--- src/rtl/reg_arb_pkg.sv ---
// Shared types and helpers for the round-robin register write arbiter.
package reg_arb_pkg;

    typedef enum logic [1:0] {
        IDLE    = 2'd0,
        WRITE   = 2'd1,
        CHECK   = 2'd2,
        RELEASE = 2'd3
    } arb_state_e;

    // Index width for n requesters; never narrower than one bit.
    function automatic int unsigned idx_w(input int unsigned n);
        return (n > 1) ? $clog2(n) : 1;
    endfunction

endpackage

--- src/rtl/rr_pick.sv ---
// Combinational round-robin picker: first set request at or after ptr, wrapping.
module rr_pick
    import reg_arb_pkg::*;
#(
    parameter int unsigned N = 4,
    parameter int unsigned W = 2
) (
    input  logic [N-1:0] req,
    input  logic [W-1:0] ptr,
    output logic         valid,
    output logic [W-1:0] winner
);

    // Walk offsets from farthest to nearest so the nearest set bit wins.
    always_comb begin
        valid  = |req;
        winner = '0;
        for (int k = int'(N) - 1; k >= 0; k--) begin
            for (int i = 0; i < int'(N); i++) begin
                if (req[i] && (((int'(ptr) + k) % int'(N)) == i)) begin
                    winner = W'(i);
                end
            end
        end
    end

endmodule

--- src/rtl/reg_write_arbiter.sv ---
// Arbitrates N requesters onto one enable-loaded register and verifies each write by readback.
module reg_write_arbiter
    import reg_arb_pkg::*;
#(
    parameter int unsigned N_REQ = 4,
    parameter int unsigned WIDTH = 8
) (
    input  logic                   CLK,
    input  logic                   RST,
    input  logic [N_REQ-1:0]       REQ,
    input  logic [N_REQ*WIDTH-1:0] WDATA,
    input  logic [WIDTH-1:0]       R_IN,
    output logic                   REG_ENA,
    output logic [WIDTH-1:0]       REG_DATA,
    output logic [N_REQ-1:0]       GNT,
    output logic [N_REQ-1:0]       ACK,
    output logic                   BUSY,
    output logic                   ERR
);

    localparam int unsigned IDX_W = idx_w(N_REQ);

    arb_state_e       state_q, state_d;
    logic [IDX_W-1:0] ptr_q, ptr_d;
    logic [IDX_W-1:0] idx_q, idx_d;
    logic [WIDTH-1:0] data_q, data_d;
    logic             ena_d;
    logic [WIDTH-1:0] reg_data_d;
    logic [N_REQ-1:0] gnt_d;
    logic [N_REQ-1:0] ack_d;
    logic             busy_d;
    logic             err_d;

    logic             pick_valid;
    logic [IDX_W-1:0] pick_idx;
    logic [WIDTH-1:0] wdata_sel;
    logic [IDX_W-1:0] ptr_next;

    function automatic logic [N_REQ-1:0] onehot(input logic [IDX_W-1:0] i);
        onehot    = '0;
        onehot[i] = 1'b1;
    endfunction

    rr_pick #(
        .N (N_REQ),
        .W (IDX_W)
    ) u_pick (
        .req    (REQ),
        .ptr    (ptr_q),
        .valid  (pick_valid),
        .winner (pick_idx)
    );

    // Data slice of the current round-robin winner.
    always_comb begin
        wdata_sel = '0;
        for (int i = 0; i < int'(N_REQ); i++) begin
            if (pick_idx == IDX_W'(i)) begin
                wdata_sel = WDATA[i*WIDTH +: WIDTH];
            end
        end
    end

    assign ptr_next = (idx_q == IDX_W'(N_REQ - 1)) ? '0 : IDX_W'(idx_q + IDX_W'(1));

    // Next state and next registered outputs; outputs are loaded on the same edge as the state.
    always_comb begin
        state_d    = state_q;
        ptr_d      = ptr_q;
        idx_d      = idx_q;
        data_d     = data_q;
        ena_d      = 1'b0;
        reg_data_d = REG_DATA;
        gnt_d      = GNT;
        ack_d      = '0;
        err_d      = ERR;

        case (state_q)
            IDLE: begin
                gnt_d = '0;
                if (pick_valid) begin
                    idx_d      = pick_idx;
                    data_d     = wdata_sel;
                    reg_data_d = wdata_sel;
                    ena_d      = 1'b1;
                    gnt_d      = onehot(pick_idx);
                    state_d    = WRITE;
                end
            end
            WRITE: begin
                ack_d   = onehot(idx_q);
                state_d = CHECK;
            end
            CHECK: begin
                if (R_IN != data_q) begin
                    err_d = 1'b1;
                end
                ptr_d   = ptr_next;
                state_d = RELEASE;
            end
            RELEASE: begin
                if (!REQ[idx_q]) begin
                    gnt_d   = '0;
                    state_d = IDLE;
                end
            end
        endcase

        busy_d = (state_d != IDLE);
    end

    always_ff @(posedge CLK) begin
        if (!RST) begin
            state_q  <= IDLE;
            ptr_q    <= '0;
            idx_q    <= '0;
            data_q   <= '0;
            REG_ENA  <= 1'b0;
            REG_DATA <= '0;
            GNT      <= '0;
            ACK      <= '0;
            BUSY     <= 1'b0;
            ERR      <= 1'b0;
        end else begin
            state_q  <= state_d;
            ptr_q    <= ptr_d;
            idx_q    <= idx_d;
            data_q   <= data_d;
            REG_ENA  <= ena_d;
            REG_DATA <= reg_data_d;
            GNT      <= gnt_d;
            ACK      <= ack_d;
            BUSY     <= busy_d;
            ERR      <= err_d;
        end
    end

endmodule

--- config.mk ---
export PLATFORM = ihp-sg13g2
export DESIGN_NAME = reg_write_arbiter
export DESIGN_NICKNAME = d
export VERILOG_FILES = /design/src/rtl/reg_arb_pkg.sv /design/src/rtl/rr_pick.sv /design/src/rtl/reg_write_arbiter.sv
export SDC_FILE = /design/constraint.sdc
export NUM_CORES = 1
export LEC_CHECK = 0
export BUFFER_PORTS_ARGS = -buffer_cell sg13g2_buf_2
export CORE_MARGIN = 17
export CORE_UTILIZATION = 40
export DETAILED_ROUTE_END_ITERATION = 8
export MAX_ROUTING_LAYER = Metal4
export PLACE_DENSITY = 0.67
export SYNTH_ARGS = -nofsm -noshare
export SYNTH_HDL_FRONTEND = slang
export SYNTH_SLANG_ARGS = --single-unit
export TNS_END_PERCENT = 10
--- constraint.sdc ---
create_clock -name CLK -period 1.15 [get_ports CLK]
set_input_delay 0.115 -clock CLK [delete_from_list [all_inputs] [get_ports CLK]]
set_output_delay 0.115 -clock CLK [all_outputs]
set_load 0.01 [all_outputs]
== After elaboration in Yosys (flattened, before gate mapping) ==
Index checks and enable logic that the tools add are counted.

* Bits in registers: 25

* Add/subtract/negate cells: 4
* $lt $le $gt $ge: 4
* Equal/unequal tests: 21
* Mux-type cells: 33
* Bitwise logic cells: 3
* Reduce and logical (&&, ||, !) cells: 33

{| class="wikitable"
|+ Operators by type and width
! kind !! count
|-
| 32-bit zero test || 3
|-
| 2-bit 2-to-1 mux || 17
|-
| 8-bit 2-to-1 mux || 4
|-
| 3-bit == test (second input constant) || 6
|-
| 1-bit logical AND || 17
|-
| 2-bit == test (second input constant) || 7
|-
| 2-bit AND reduction || 5
|-
| 3-bit by 2-bit == test with 1-bit output (second input constant) || 3
|-
| 4-bit 2-to-1 mux || 2
|-
| 8-bit inequality test || 1
|-
| 2-bit case mux with 4 select lines || 1
|-
| 4-bit case mux with 2 select lines || 1
|-
| 2-bit by 1-bit == test with 1-bit output (second input constant) || 3
|-
| 2-bit by 3-bit < comparator with 1-bit output (second input constant) || 2
|-
| 2-bit OR reduction || 3
|-
| 1-bit 2-to-1 mux || 5
|-
| 2-bit by 1-bit adder with 2-bit output (second input constant) || 2
|-
| 2-bit adder (second input constant) || 2
|-
| 1-bit demux with 2-bit select || 2
|-
| 2-bit by 1-bit >= comparator with 1-bit output (second input constant) || 2
|-
| 2-bit zero test || 2
|-
| 2-bit nonzero test || 2
|-
| 4-bit OR reduction || 1
|-
| 1-bit bitwise AND (first input constant) || 3
|-
| other kinds (2) || 2
|}

== Logic depth before layout (Yosys ltp) ==
Gate-level depths: netlist (run 1).

* Word-level depth: 26
* Gate-level depth with buffers: 7
* Mapped depth without buffers: 5

== Cells and area by module ==
Synthesis (run 1) repeated with hierarchy kept, for this count alone.

* Cell total of the unflattened synthesis: 144
* Area total of the unflattened synthesis: 2661.7 µm²

{| class="wikitable"
|+ By module, submodules not included
! module !! times used !! cells each !! area an instance (µm²)
|-
| reg_write_arbiter || 1 || 130 || 2525.6
|-
| rr_pick || 1 || 14 || 136.1
|}

== Worst setup path after synthesis (run 1) ==
OpenSTA, ideal clock, no wires.

* Path kind: register to register
* Start: register idx_q[1]
* End: register GNT[0]
* Setup time: 0.119 ns
* Arrival time: 0.912 ns
* Required time: 1.031 ns
* Setup slack: 0.119 ns
* Cell stages (with the launch flop): 6
* Buffers on the path: 0
* Period minus slack after synthesis: 1.031 ns
* Cell sequence: dfrbpq_1 -> mux4_1 -> nand2b_2 -> o21ai_1 -> nor2_2 -> a21o_1

* Word-level cells in the longest chain between the ends: 4

{| class="wikitable"
|+ Ends and longest elaborated chain
! item !! line !! RTL
|-
| start: declaration || reg_write_arbiter.sv:25 || <nowiki>logic [IDX_W-1:0] idx_q, idx_d;</nowiki>
|-
| start signal: assignment || reg_write_arbiter.sv:127 || <nowiki>idx_q <= idx_d;</nowiki>
|-
| 1-bit binary-select mux with 2-bit select || reg_write_arbiter.sv:102 || <nowiki>if (!REQ[idx_q]) begin</nowiki>
|-
| 1-bit 2-to-1 mux (not written as such) || reg_write_arbiter.sv:102 ||
|-
| 2-bit inequality test (no source line) || n/a ||
|-
| 2-bit AND reduction (no source line) || n/a ||
|-
| end signal: assignment || reg_write_arbiter.sv:131 || <nowiki>GNT <= gnt_d;</nowiki>
|-
| end: declaration || reg_write_arbiter.sv:15 || <nowiki>output logic [N_REQ-1:0] GNT,</nowiki>
|}

No other way between the ends. The select of a mux whose other input is x is not followed.
A chain may end at the register's enable or synchronous reset.

== Worst setup path in the final report (run 1) ==
* Start: register ptr_q[1]
* End: register data_q[1]

* Word-level cells in the longest chain between the ends: 25
* Elaborated cells on any way between the ends: 62

{| class="wikitable"
|+ Ends and longest elaborated chain
! item !! line !! RTL
|-
| start: declaration || reg_write_arbiter.sv:24 || <nowiki>logic [IDX_W-1:0] ptr_q, ptr_d;</nowiki>
|-
| start signal: assignment || reg_write_arbiter.sv:126 || <nowiki>ptr_q <= ptr_d;</nowiki>
|-
| 2-bit adder || n/a ||
|-
| 2-bit OR reduction (no source line) || n/a ||
|-
| 1-bit bitwise AND (no source line) || n/a ||
|-
| 3-bit by 2-bit == test with 1-bit output || rr_pick.sv:20 || <nowiki>if (req[i] && (((int'(ptr) + k) % int'(N)) == i)) begin</nowiki>
|-
| 1-bit logical AND || rr_pick.sv:20 ||
|-
| 1-bit 2-to-1 mux || rr_pick.sv:20 ||
|-
| 2-bit 2-to-1 mux (13 in series) || rr_pick.sv:20 ||
|-
| 2-bit 2-to-1 mux (*) || rr_pick.sv:20 ||
|-
| 2-bit zero test || reg_write_arbiter.sv:58 || <nowiki>if (pick_idx == IDX_W'(i)) begin</nowiki>
|-
| 8-bit 2-to-1 mux (3 in series) || reg_write_arbiter.sv:58 ||
|-
| 8-bit 2-to-1 mux (*) || reg_write_arbiter.sv:58 ||
|-
| end signal: assignment || reg_write_arbiter.sv:128 || <nowiki>data_q <= data_d;</nowiki>
|-
| end: declaration || reg_write_arbiter.sv:26 || <nowiki>logic [WIDTH-1:0] data_q, data_d;</nowiki>
|}

Every way passes the cells marked *; elsewhere a longest branch is shown, timed or not.

==> metrics.csv, run 1 <==
stage;metric;value;unit
run_status;status;finished clean;
power;p_leak;196;nW
critical_path;cp_data_required_time;1.22;ns
floorplan;core.rowCount;21;
detailed_routing;drt-total-wl;6.20;mm
synth;postSynthAreaPerCell;15.2;µm²
synth;synth_comb_area_leader;simple AND/OR/NAND/NOR gates;
synth;yosys.area_share.xor_xnor;0.0481;
cts;clkTransAtPathRegs;0.05;ns
detailed_routing;viasPerCell;5.21;
final_layout;fin_nets;333;
floorplan;die_h;116;µm
grt;grt_usage;0.0895;
final_layout;layout.cells.non_filler;288;
detailed_routing;drtIter0Drc;72;
critical_path;arrival;1.12;ns
synth;seq_area_frac_synth;0.451;
cts;post-cts-setup-buffer-count;0;
sta;drv_fanout;0;
min_path;min-delay-start;RST;
critical_path;path_max_fanout;7;
cts;clock-root-buffer;buf_4;
sta;fmax;0.955;GHz
cts;clock_path_buffers;2;
sta;hold_viol;0;
floorplan;well_tap_count;0;
floorplan;ios;65;
critical_path;criticalPathCategory;register to register;
synth;synth-simple-area-share;0.227;
placed_design;io_buffers;64;
synth;syn_inst;179;
power;p_per_area;597;nW/µm²
critical_path;crit_start;ptr_q[1];
sta;tightestPinTransition;0.197;ns
synth;yosysTopAreaCell;dfrbpq_1;
sta;fin_crit;1.05;ns
placed_design;place_inst;280;
final_layout;drive_gt1_frac;0.271;
grt;grt_pass1_vias;1590;
detailed_routing;route.detailed.drc;0;
cts;clock_latency;0.20;ns
detailed_routing;dr.pass1.iters;4;
cts;cts_tree;done;
synth;yosys-mux-area-fraction;0.0140;
critical_path;cp_cell_sequence;nand2b_1 > a21oi_1 > buf_1 > nor3_1 > a221oi_1 > a21oi_1;
sta;setup_violations;0;
critical_path;path_buf_inv;1;
synth;yosysUniqueCellTypes;27;
run;cap_violations;0;
floorplan;die-area;13600;µm²
power;irDropWorstVdd;2.80;mV
final_layout;nFillCells;377;
sta;slew_viol_final;0;
floorplan;start_util;0.417;
sta;rsz0062_at_grt;no;
sta;finClkSkew;0.00563;ns
synth;synth_seq_cells;25;
critical_path;cp_slowest_cell;dfrbpq_2;
final_layout;diodes;0;
critical_path;endpoint_kind;register;
grt;grt_max_degree;9;
synth;ys.flop_type;dfrbpq_1;
sta;relSlewSlack;0.922;
cts;clock_sinks;25;
critical_path;r2r-start;ptr_q[1];
critical_path;cp-start-kind;register;
placed_design;dp_hpwl;5.16;mm
synth;syn_area;2720;µm²
floorplan;fp.dieW;116;µm
critical_path;crit_top_cell;a21oi_1;
cts;cts_resized;0;
critical_path;cpPeakStageDelay;0.22;ns
synth;ys_warn_count;1;
sta;period_share;0.911;
placed_design;globalplace.congestion;0.642;
detailed_routing;drt-wirelength-per-cell;21.5;µm
cts;htree_levels;2;
synth;yosysMostFrequentCell;a21oi_1;
synth;synth_compound_area_frac;0.198;
cts;cts_buffers;5;
final_layout;synthToLayoutAreaGrowth;34.6;%
detailed_routing;ant_nets;0;
grt;grt_first_pass_wirelength;9.75;mm
grt;grt_overflow_total;0;
min_path;hold_path.class;input pin to register;
sta;hold_slack;0.0915;ns
sta;finalSetupTns;0;ns
cts;cts_hold_buf;0;
synth;synthTopCellsByArea;dfrbpq_1 (45%), a21oi_1 (9.3%), o21ai_1 (5.7%);
critical_path;crit_family;compound AO/OA/AOI/OAI gates;
synth;yosys-top-cells-count;a21oi_1 (28), dfrbpq_1 (25), nand2_1 (20);
floorplan;core_area;6520;µm²
grt;grt_antenna_before_repair;0;
synth;synth.top_cell.area_share;0.451;
detailed_routing;vias;1501;
[sequential cells by signal, summed over array words and instances (netlist names)]
signal	cells
idx_q	2
BUSY	1
ERR	1
REG_ENA	1
GNT	4
data_q	8
ptr_q	2
ACK	4
state_q	2
[worst reg2reg max path, stage delays in order (launching register included)]
cell and delay, ns:
dfrbpq_2 0.22, nand2b_1 0.11, a21oi_1 0.15, buf_1 0.15, nor3_1 0.06, a221oi_1 0.12
a21oi_1 0.10
[worst paths after layout]
check | to | depth (start not counted) | slack (ns)
worst max-delay path | data_q[1] | 6 | 0.10
worst min-delay path | state_q[0] | 2 | 0.09
worst max register to register | data_q[1] | 6 | 0.10
worst min register to register | GNT[2] | 2 | 0.30
[final cells by class]
cell class,count,area (µm²),area share
multi-input cells,134,1320,0.362
flip-flops and latches,25,1230,0.335
repair buffers,88,795,0.217
tie cells,25,181,0.0496
clock buffers,5,72.6,0.0198
inverters,8,43.5,0.0119
clock inverters,3,16.3,0.00446
[per-stage QoR]
stage / cell area (µm²) / utilization / setup slack, ns / power (mW)
floorplan: 2890 / - / 0.119 / 1.62
finish: 3660 / 0.561 / 0.103 / 2.18
global route: 3660 / 0.561 / 0.0101 / 2.29
global placement: 3570 / 0.547 / 0.0989 / 1.83
detailed placement: 3570 / 0.547 / 0.0763 / 1.84
CTS: 3660 / 0.561 / 0.0541 / 2.20
[power by group]
| part | internal, mW | switching (mW) |
|---|---|---|
| Clock | 0.169 | 0.197 |
| Combinational | 0.223 | 0.245 |
| Sequential | 1.30 | 0.0486 |
| Total | 1.69 | 0.491 |
[layout by cell type (no fill, tap or decap)]
cell,synthesis,routed
a21o_1,1,1
a21oi_1,28,28
a221oi_1,8,8
and2_1,5,5
and3_1,2,2
buf_1,5,19
buf_2,4,65
buf_4,0,8
buf_8,2,1
dfrbpq_1,25,24
dfrbpq_2,0,1
inv_1,8,11
mux4_1,1,1
nand2_1,20,20
nand2b_1,4,4
nand2b_2,1,1
nand3_1,2,2
nand4_1,1,1
nor2_1,8,8
nor2_2,1,1
nor2b_1,8,8
nor3_1,10,10
nor3_2,1,1
nor4_1,5,5
o21ai_1,17,17
or2_1,2,2
tiehi,1,25
xnor2_1,1,1
xor2_1,8,8
[layer usage]
| layer | wire length, µm | GRT usage |
|---|---|---|
| Metal2 | 3490 | 0.166 |
| Metal3 | 2620 | 0.0988 |
| Metal4 | 88 | 0 |
| Metal5 | 0 | - |
[cell families after synthesis]
family,after synthesis
and+or+nand+nor,70
AOI/OAI and AO/OA,54
DFF,25
buffers and inverters,19
xor gates and xnor gates,9
muxes,1
other,1
Note: power is estimated with default switching activity, not from simulation.
==> inputs of run 2 (changes only) <==
--- a/config.mk
+++ b/config.mk
@@ -11,6 +11,7 @@
 export DETAILED_ROUTE_END_ITERATION = 8
 export MAX_ROUTING_LAYER = Metal4
 export PLACE_DENSITY = 0.67
+export REMOVE_ABC_BUFFERS = 1
 export SYNTH_ARGS = -nofsm -noshare
 export SYNTH_HDL_FRONTEND = slang
 export SYNTH_SLANG_ARGS = --single-unit
==> run 2 against run 1 <==
Net effect: cell area down 0.40%; sequential power is essentially flat; combinational power decreased by 1%; die area unchanged; register-to-register slack got worse by 0.02 ns; non-clock buffer count unchanged; sequential share of layout area increased by 0.18 points; critical path depth rose by 1; flip-flop and latch count unchanged; core utilization decreased by 0.22 points; largest cell class unchanged; largest power group unchanged.
==> metrics.csv, run 2 (same netlist as run 1, synthesis figures left out) <==
stage;metric;value;unit;change
run_status;status;finished clean;;
power;switchingPower;0.498;mW;+1.4%
final_layout;largest_register_ffs;8;;unchanged
detailed_routing;dr.pass1.iters;4;;unchanged
grt;grt_usage;0.0923;;+0.00282
sta;finClkSkew;0.00523;ns;-0.000405 ns
sta;hold_viol;0;;unchanged
power;p_comb_frac;0.212;;-0.003
final_layout;final_area;3640;µm²;-0.40%
sta;slew_viol_final;0;;unchanged
cts;cts_hold_buf;0;;unchanged
power;p_leak;194;nW;-1.5%
floorplan;well_tap_count;0;;unchanged
placed_design;io_buffers;64;;unchanged
critical_path;path_max_fanout;8;;+1
critical_path;cp-start-kind;register;;
placed_design;dp_hpwl;5.35;mm;+3.5%
power;p_per_area;599;nW/µm²;+0.36%
detailed_routing;ant_nets;0;;unchanged
detailed_routing;vias;1517;;+1.1%
final_layout;reg.largest.list;data_q x8, ACK x4, GNT x4;;
sta;relSlewSlack;0.913;;-0.00824
floorplan;ios;65;;unchanged
final_layout;fin_nets;333;;unchanged
power;pwr-share-seq;0.618;;about the same
final_layout;regMostFlops;data_q;;
critical_path;endpoint_kind;register;;
sta;fmax;0.938;GHz;-1.8%
critical_path;cp_data_required_time;1.22;ns;about the same
final_layout;drive_gt1_frac;0.278;;+0.00694
min_path;min-delay-start;RST;;
sta;period_share;0.927;;+0.0166
final_layout;layout_commonest_cell;buf_2;;
detailed_routing;route.metal3.wl;2.90;mm;+11%
critical_path;r2r-start;ptr_q[1];;
grt;grt_first_pass_wirelength;10.1;mm;+3.8%
run;cap_violations;0;;unchanged
grt;grt_overflow_total;0;;unchanged
min_path;hold_path.class;input pin to register;;
sta;fin_crit;1.07;ns;+0.0191 ns
final_layout;synthToLayoutAreaGrowth;34.0;%;
grt;grt_max_degree;9;;unchanged
critical_path;criticalPathCategory;register to register;;
power;swShare;0.228;;+0.00329
cts;clock_latency;0.20;ns;about the same
critical_path;arrival;1.14;ns;+0.02 ns
grt;grt_antenna_before_repair;0;;unchanged
cts;cts_buffers;5;;unchanged
detailed_routing;drtIter0Drc;69;;-4.2%
power;p_int;1.68;mW;-0.47%
floorplan;start_util;0.417;;unchanged
detailed_routing;route.detailed.drc;0;;unchanged
cts;clock_path_buffers;2;;unchanged
cts;cts_tree;done;;
detailed_routing;viasPerCell;5.27;;+1.1%
detailed_routing;metal2_length;3.37;mm;-3.3%
final_layout;diodes;0;;unchanged
floorplan;die_h;116;µm;unchanged
detailed_routing;drt-wirelength-per-cell;22.2;µm;+3.0%
final_layout;layout_common_cells;buf_2 (67), a21oi_1 (28), tiehi (25), dfrbpq_1 (23);;
cts;clkTransAtPathRegs;0.05;ns;about the same
cts;htree_levels;2;;unchanged
cts;clock-root-buffer;buf_4;;
grt;grt_pass1_vias;1691;;+6.4%
placed_design;globalplace.congestion;0.667;;+4.0%
critical_path;crit_start;ptr_q[1];;
power;power_frac_clock;0.170;;+0.002
floorplan;die-area;13600;µm²;unchanged
power;irDropWorstVdd;3.51;mV;+26%
sta;tightestPinTransition;0.217;ns;+0.0207 ns
cts;post-cts-setup-buffer-count;0;;unchanged
sta;hold_slack;0.111;ns;+0.0199 ns
floorplan;fp.dieW;116;µm;unchanged
cts;cts_resized;0;;unchanged
floorplan;core_area;6520;µm²;unchanged
floorplan;core.rowCount;21;;unchanged
power;total_power;2.18;mW;about the same
detailed_routing;drt-total-wl;6.38;mm;+3.0%
placed_design;post_dp_cell_area;3540;µm²;-0.71%
sta;setup_violations;0;;unchanged
cts;clock_sinks;25;;unchanged
sta;drv_fanout;0;;unchanged
detailed_routing;dr_wl_metal4;106;µm;+20%
[run 2: cell types whose count changed in the layout (fill, tap and decap cells not counted)]
cell / before / now
dfrbpq_1: 24 / 23
nand2_1: 20 / 19
dfrbpq_2: 1 / 2
nand2_2: 0 / 1
buf_8: 1 / 0
buf_4: 8 / 7
buf_2: 65 / 67
[run 2: per-stage QoR]
| stage | setup slack, ns | util | TNS [ns] | cells |
|---|---|---|---|---|
| floorplan | 0.119 | - | 0 | 192 |
| global placement | 0.0470 | 0.544 | 0 | 280 |
| detailed placement | 0.0209 | 0.544 | 0 | 280 |
| CTS | 0.00352 | 0.557 | 0 | 288 |
| global route | -0.00149 | 0.559 | -0.00149 | 288 |
| finish | 0.0834 | 0.559 | 0 | 288 |
[run 2: area by class of cell]
class                   instances  area, µm²
inverters                       8       43.5
fillers                       390       2870
tie cells                      25        181
multi-input cells             134       1330
repair buffers                 88        775
clock inverters                 3       16.3
clock buffers                   5       72.6
flip-flops and latches         25       1230
[run 2: layer usage]
| layer | share of wire | GRT usage |
|---|---|---|
| Metal5 | 0 | - |
| Metal4 | 0.017 | 0 |
| Metal3 | 0.45 | 0.107 |
| Metal2 | 0.53 | 0.165 |
[run 2: final timing paths]
check / depth (start not counted) / slack [ns] / endpoint
worst max-delay path: 7 / 0.08 / data_q[0]
worst min-delay path: 3 / 0.11 / ERR
worst max register to register: 7 / 0.08 / data_q[0]
worst min register to register: 2 / 0.30 / GNT[1]
[run 2: critical path: stages, from the launching register on]
cell	delay [ns]
dfrbpq_2	0.22
buf_4	0.12
nor2b_1	0.04
o21ai_1	0.10
nand2_2	0.08
buf_2	0.13
a221oi_1	0.16
a21oi_1	0.09
[run 2: power by group through the flow]
stage	logic [mW]	clock network (mW)	registers, mW
2_1_floorplan	0.217	0	1.38
3_3_place_gp	0.455	0	1.36
3_5_place_dp	0.460	0	1.36
4_1_cts	0.461	0.378	1.35
5_1_grt	0.513	0.405	1.36
6_report	0.462	0.372	1.35
==> inputs of run 3 (changes only) <==
--- a/config.mk
+++ b/config.mk
@@ -7,10 +7,11 @@
 export LEC_CHECK = 0
 export BUFFER_PORTS_ARGS = -buffer_cell sg13g2_buf_2
 export CORE_MARGIN = 17
-export CORE_UTILIZATION = 40
+export CORE_UTILIZATION = 45
 export DETAILED_ROUTE_END_ITERATION = 8
 export MAX_ROUTING_LAYER = Metal4
-export PLACE_DENSITY = 0.67
+export PLACE_DENSITY = 0.74
+export RECOVER_POWER = 50
 export REMOVE_ABC_BUFFERS = 1
 export SYNTH_ARGS = -nofsm -noshare
 export SYNTH_HDL_FRONTEND = slang
==> run 3 against run 2 <==
Net effect: sequential share of layout area increased by 0.15 points; core utilization rose by 6.0 points; setup slack better by 0.0025 ns; flip-flop and latch count stayed put; clock-buffer cell count did not move; clock power is 2% lower; highest routed layer unchanged.
==> metrics.csv, run 3 (same netlist as run 1, synthesis figures left out) <==
stage;metric;value;unit;change
sta;tightestPinTransition;0.191;ns;-0.0261 ns
detailed_routing;route.metal3.wl;2.46;mm;-15%
final_layout;layout_commonest_cell;buf_2;;
final_layout;regMostFlops;data_q;;
final_layout;synthToLayoutAreaGrowth;33.0;%;
detailed_routing;top_layer;Metal4;;
floorplan;ios;65;;unchanged
power;swShare;0.225;;-0.00342
cts;cts_hold_buf;0;;unchanged
grt;grt_pass1_vias;1613;;-4.6%
final_layout;reg.largest.list;data_q x8, ACK x4, GNT x4;;
sta;finClkSkew;0.00635;ns;+0.00112 ns
detailed_routing;drt-wirelength-per-cell;21.1;µm;-4.7%
detailed_routing;route.detailed.drc;0;;unchanged
placed_design;dp_hpwl;5.10;mm;-4.5%
cts;cts_buffers;5;;unchanged
power;irDropWorstVdd;4.17;mV;+19%
power;power_frac_clock;0.169;;about the same
final_layout;fin_nets;334;;+0.30%
detailed_routing;dr_wl_metal4;240;µm;+130%
sta;hold_viol;0;;unchanged
detailed_routing;viasPerCell;5.27;;+0.11%
detailed_routing;dr.pass1.iters;4;;unchanged
min_path;hold_path.class;input pin to register;;
final_layout;final_area;3620;µm²;-0.75%
cts;clock_latency;0.20;ns;about the same
final_layout;layout_common_cells;buf_2 (47), buf_1 (40), a21oi_1 (28), dfrbpq_1 (25), tiehi (25);;
run_status;status;finished clean;;
cts;clock_sinks;25;;unchanged
sta;drv_fanout;0;;unchanged
detailed_routing;vias;1524;;+0.46%
cts;cts_resized;0;;unchanged
cts;htree_levels;2;;unchanged
grt;grt_max_degree;9;;unchanged
grt;grt_first_pass_wirelength;9.80;mm;-3.1%
detailed_routing;drt-total-wl;6.10;mm;-4.4%
floorplan;fp.dieW;112;µm;-4.0%
critical_path;criticalPathCategory;register to register;;
final_layout;diodes;0;;unchanged
floorplan;core.rowCount;20;;-4.8%
cts;clock-root-buffer;buf_4;;
final_layout;nFillCells;352;;-9.7%
placed_design;post_dp_cell_area;3560;µm²;+0.56%
power;p_comb_frac;0.207;;-0.005
critical_path;path_max_fanout;8;;unchanged
critical_path;cp_data_required_time;1.22;ns;about the same
run;cap_violations;0;;unchanged
critical_path;endpoint_kind;register;;
power;p_leak;149;nW;-23%
floorplan;die-area;12500;µm²;-7.9%
cts;clock_path_buffers;2;;unchanged
critical_path;cp_slowest_cell;dfrbpq_1;;
cts;cts_tree;done;;
sta;setup_violations;0;;unchanged
final_layout;drive_gt1_frac;0.197;;-0.0805
sta;relSlewSlack;0.924;;+0.0104
sta;slew_viol_final;0;;unchanged
critical_path;cp_cell_sequence;buf_1 > nor2_1 > buf_2 > nor3_1 > a221oi_1 > a21oi_1;;
detailed_routing;drtIter0Drc;104;;+51%
sta;period_share;0.925;;-0.00219
critical_path;cp-start-kind;register;;
sta;fin_crit;1.06;ns;-0.00252 ns
floorplan;core_area;5840;µm²;-10%
power;pwr-share-seq;0.624;;+0.006
sta;finalSetupTns;0;ns;unchanged
power;switchingPower;0.485;mW;-2.6%
placed_design;globalplace.congestion;0.698;;+4.6%
floorplan;start_util;0.465;;+0.0481
sta;fmax;0.940;GHz;+0.24%
grt;grt_overflow_total;0;;unchanged
power;p_int;1.67;mW;-0.71%
placed_design;io_buffers;64;;unchanged
final_layout;largest_register_ffs;8;;unchanged
floorplan;well_tap_count;0;;unchanged
critical_path;arrival;1.14;ns;about the same
grt;grt_usage;0.0976;;+0.00534
detailed_routing;ant_nets;0;;unchanged
detailed_routing;metal2_length;3.40;mm;+0.74%
sta;rsz0062_at_grt;no;;
critical_path;cpPeakStageDelay;0.24;ns;+0.02 ns
cts;clkTransAtPathRegs;0.05;ns;about the same
cts;post-cts-setup-buffer-count;0;;unchanged
power;p_per_area;597;nW/µm²;-0.41%
floorplan;die_h;112;µm;-4.0%
grt;grt_antenna_before_repair;0;;unchanged
## run 3: cell types whose count changed in the layout (fill, tap and decap cells not counted)
cell and change:
buf_4 -1, dfrbpq_1 +2, nand2_1 +1, buf_2 -20
buf_1 +21, dfrbpq_2 -2, buf_8 +1, nand2_2 -1
## run 3: path summary, 6_finish.rpt
path / from / endpoint / slack (ns) / cells after the start
max: ptr_q[1] / data_q[1] / 0.09 / 6
min: WDATA[3] / data_q[3] / 0.12 / 3
max reg2reg: ptr_q[1] / data_q[1] / 0.09 / 6
min reg2reg: GNT[2] / GNT[2] / 0.29 / 2
## run 3: critical path, delay by kind of cell (launching register included)
kind                   cells  cell delay [ns]
AOI/OAI and AO/OA          2             0.20
buffers and inverters      2             0.29
and+or+nand+nor            2             0.21
DFF                        1             0.24
## run 3: metal layers
layer   vias up  global-route usage
Metal2      638               0.184
Metal4        0             0.00155
Metal1      843                   -
Metal3       43               0.105
Metal5        -                   -
## run 3: power by group through the flow
stage / registers [mW] / clock network, mW / logic (mW)
global placement: 1.36 / 0 / 0.458
CTS: 1.35 / 0.382 / 0.464
detailed placement: 1.36 / 0 / 0.462
finish: 1.35 / 0.364 / 0.447
global route: 1.36 / 0.412 / 0.504
floorplan: 1.38 / 0 / 0.217
## run 3: area by class of cell
cell class	count	area (µm²)	share of cell area
clock buffers	5	72.6	0.0201
clock inverters	3	16.3	0.00452
inverters	8	43.5	0.0120
multi-input cells	134	1320	0.366
flip-flops and latches	25	1220	0.339
tie cells	25	181	0.0502
repair buffers	89	755	0.209
## run 3: metrics by stage
stage | hold slack (ns) | setup WS [ns] | power (mW) | cells | util
floorplan | 0.200 | 0.119 | 1.59 | 192 | -
global placement | 0.281 | 0.134 | 1.82 | 281 | 0.610
detailed placement | 0.290 | 0.117 | 1.83 | 281 | 0.610
CTS | 0.114 | 0.0965 | 2.19 | 289 | 0.625
global route | 0.117 | 0.00553 | 2.27 | 289 | 0.619
finish | 0.120 | 0.0859 | 2.16 | 289 | 0.619
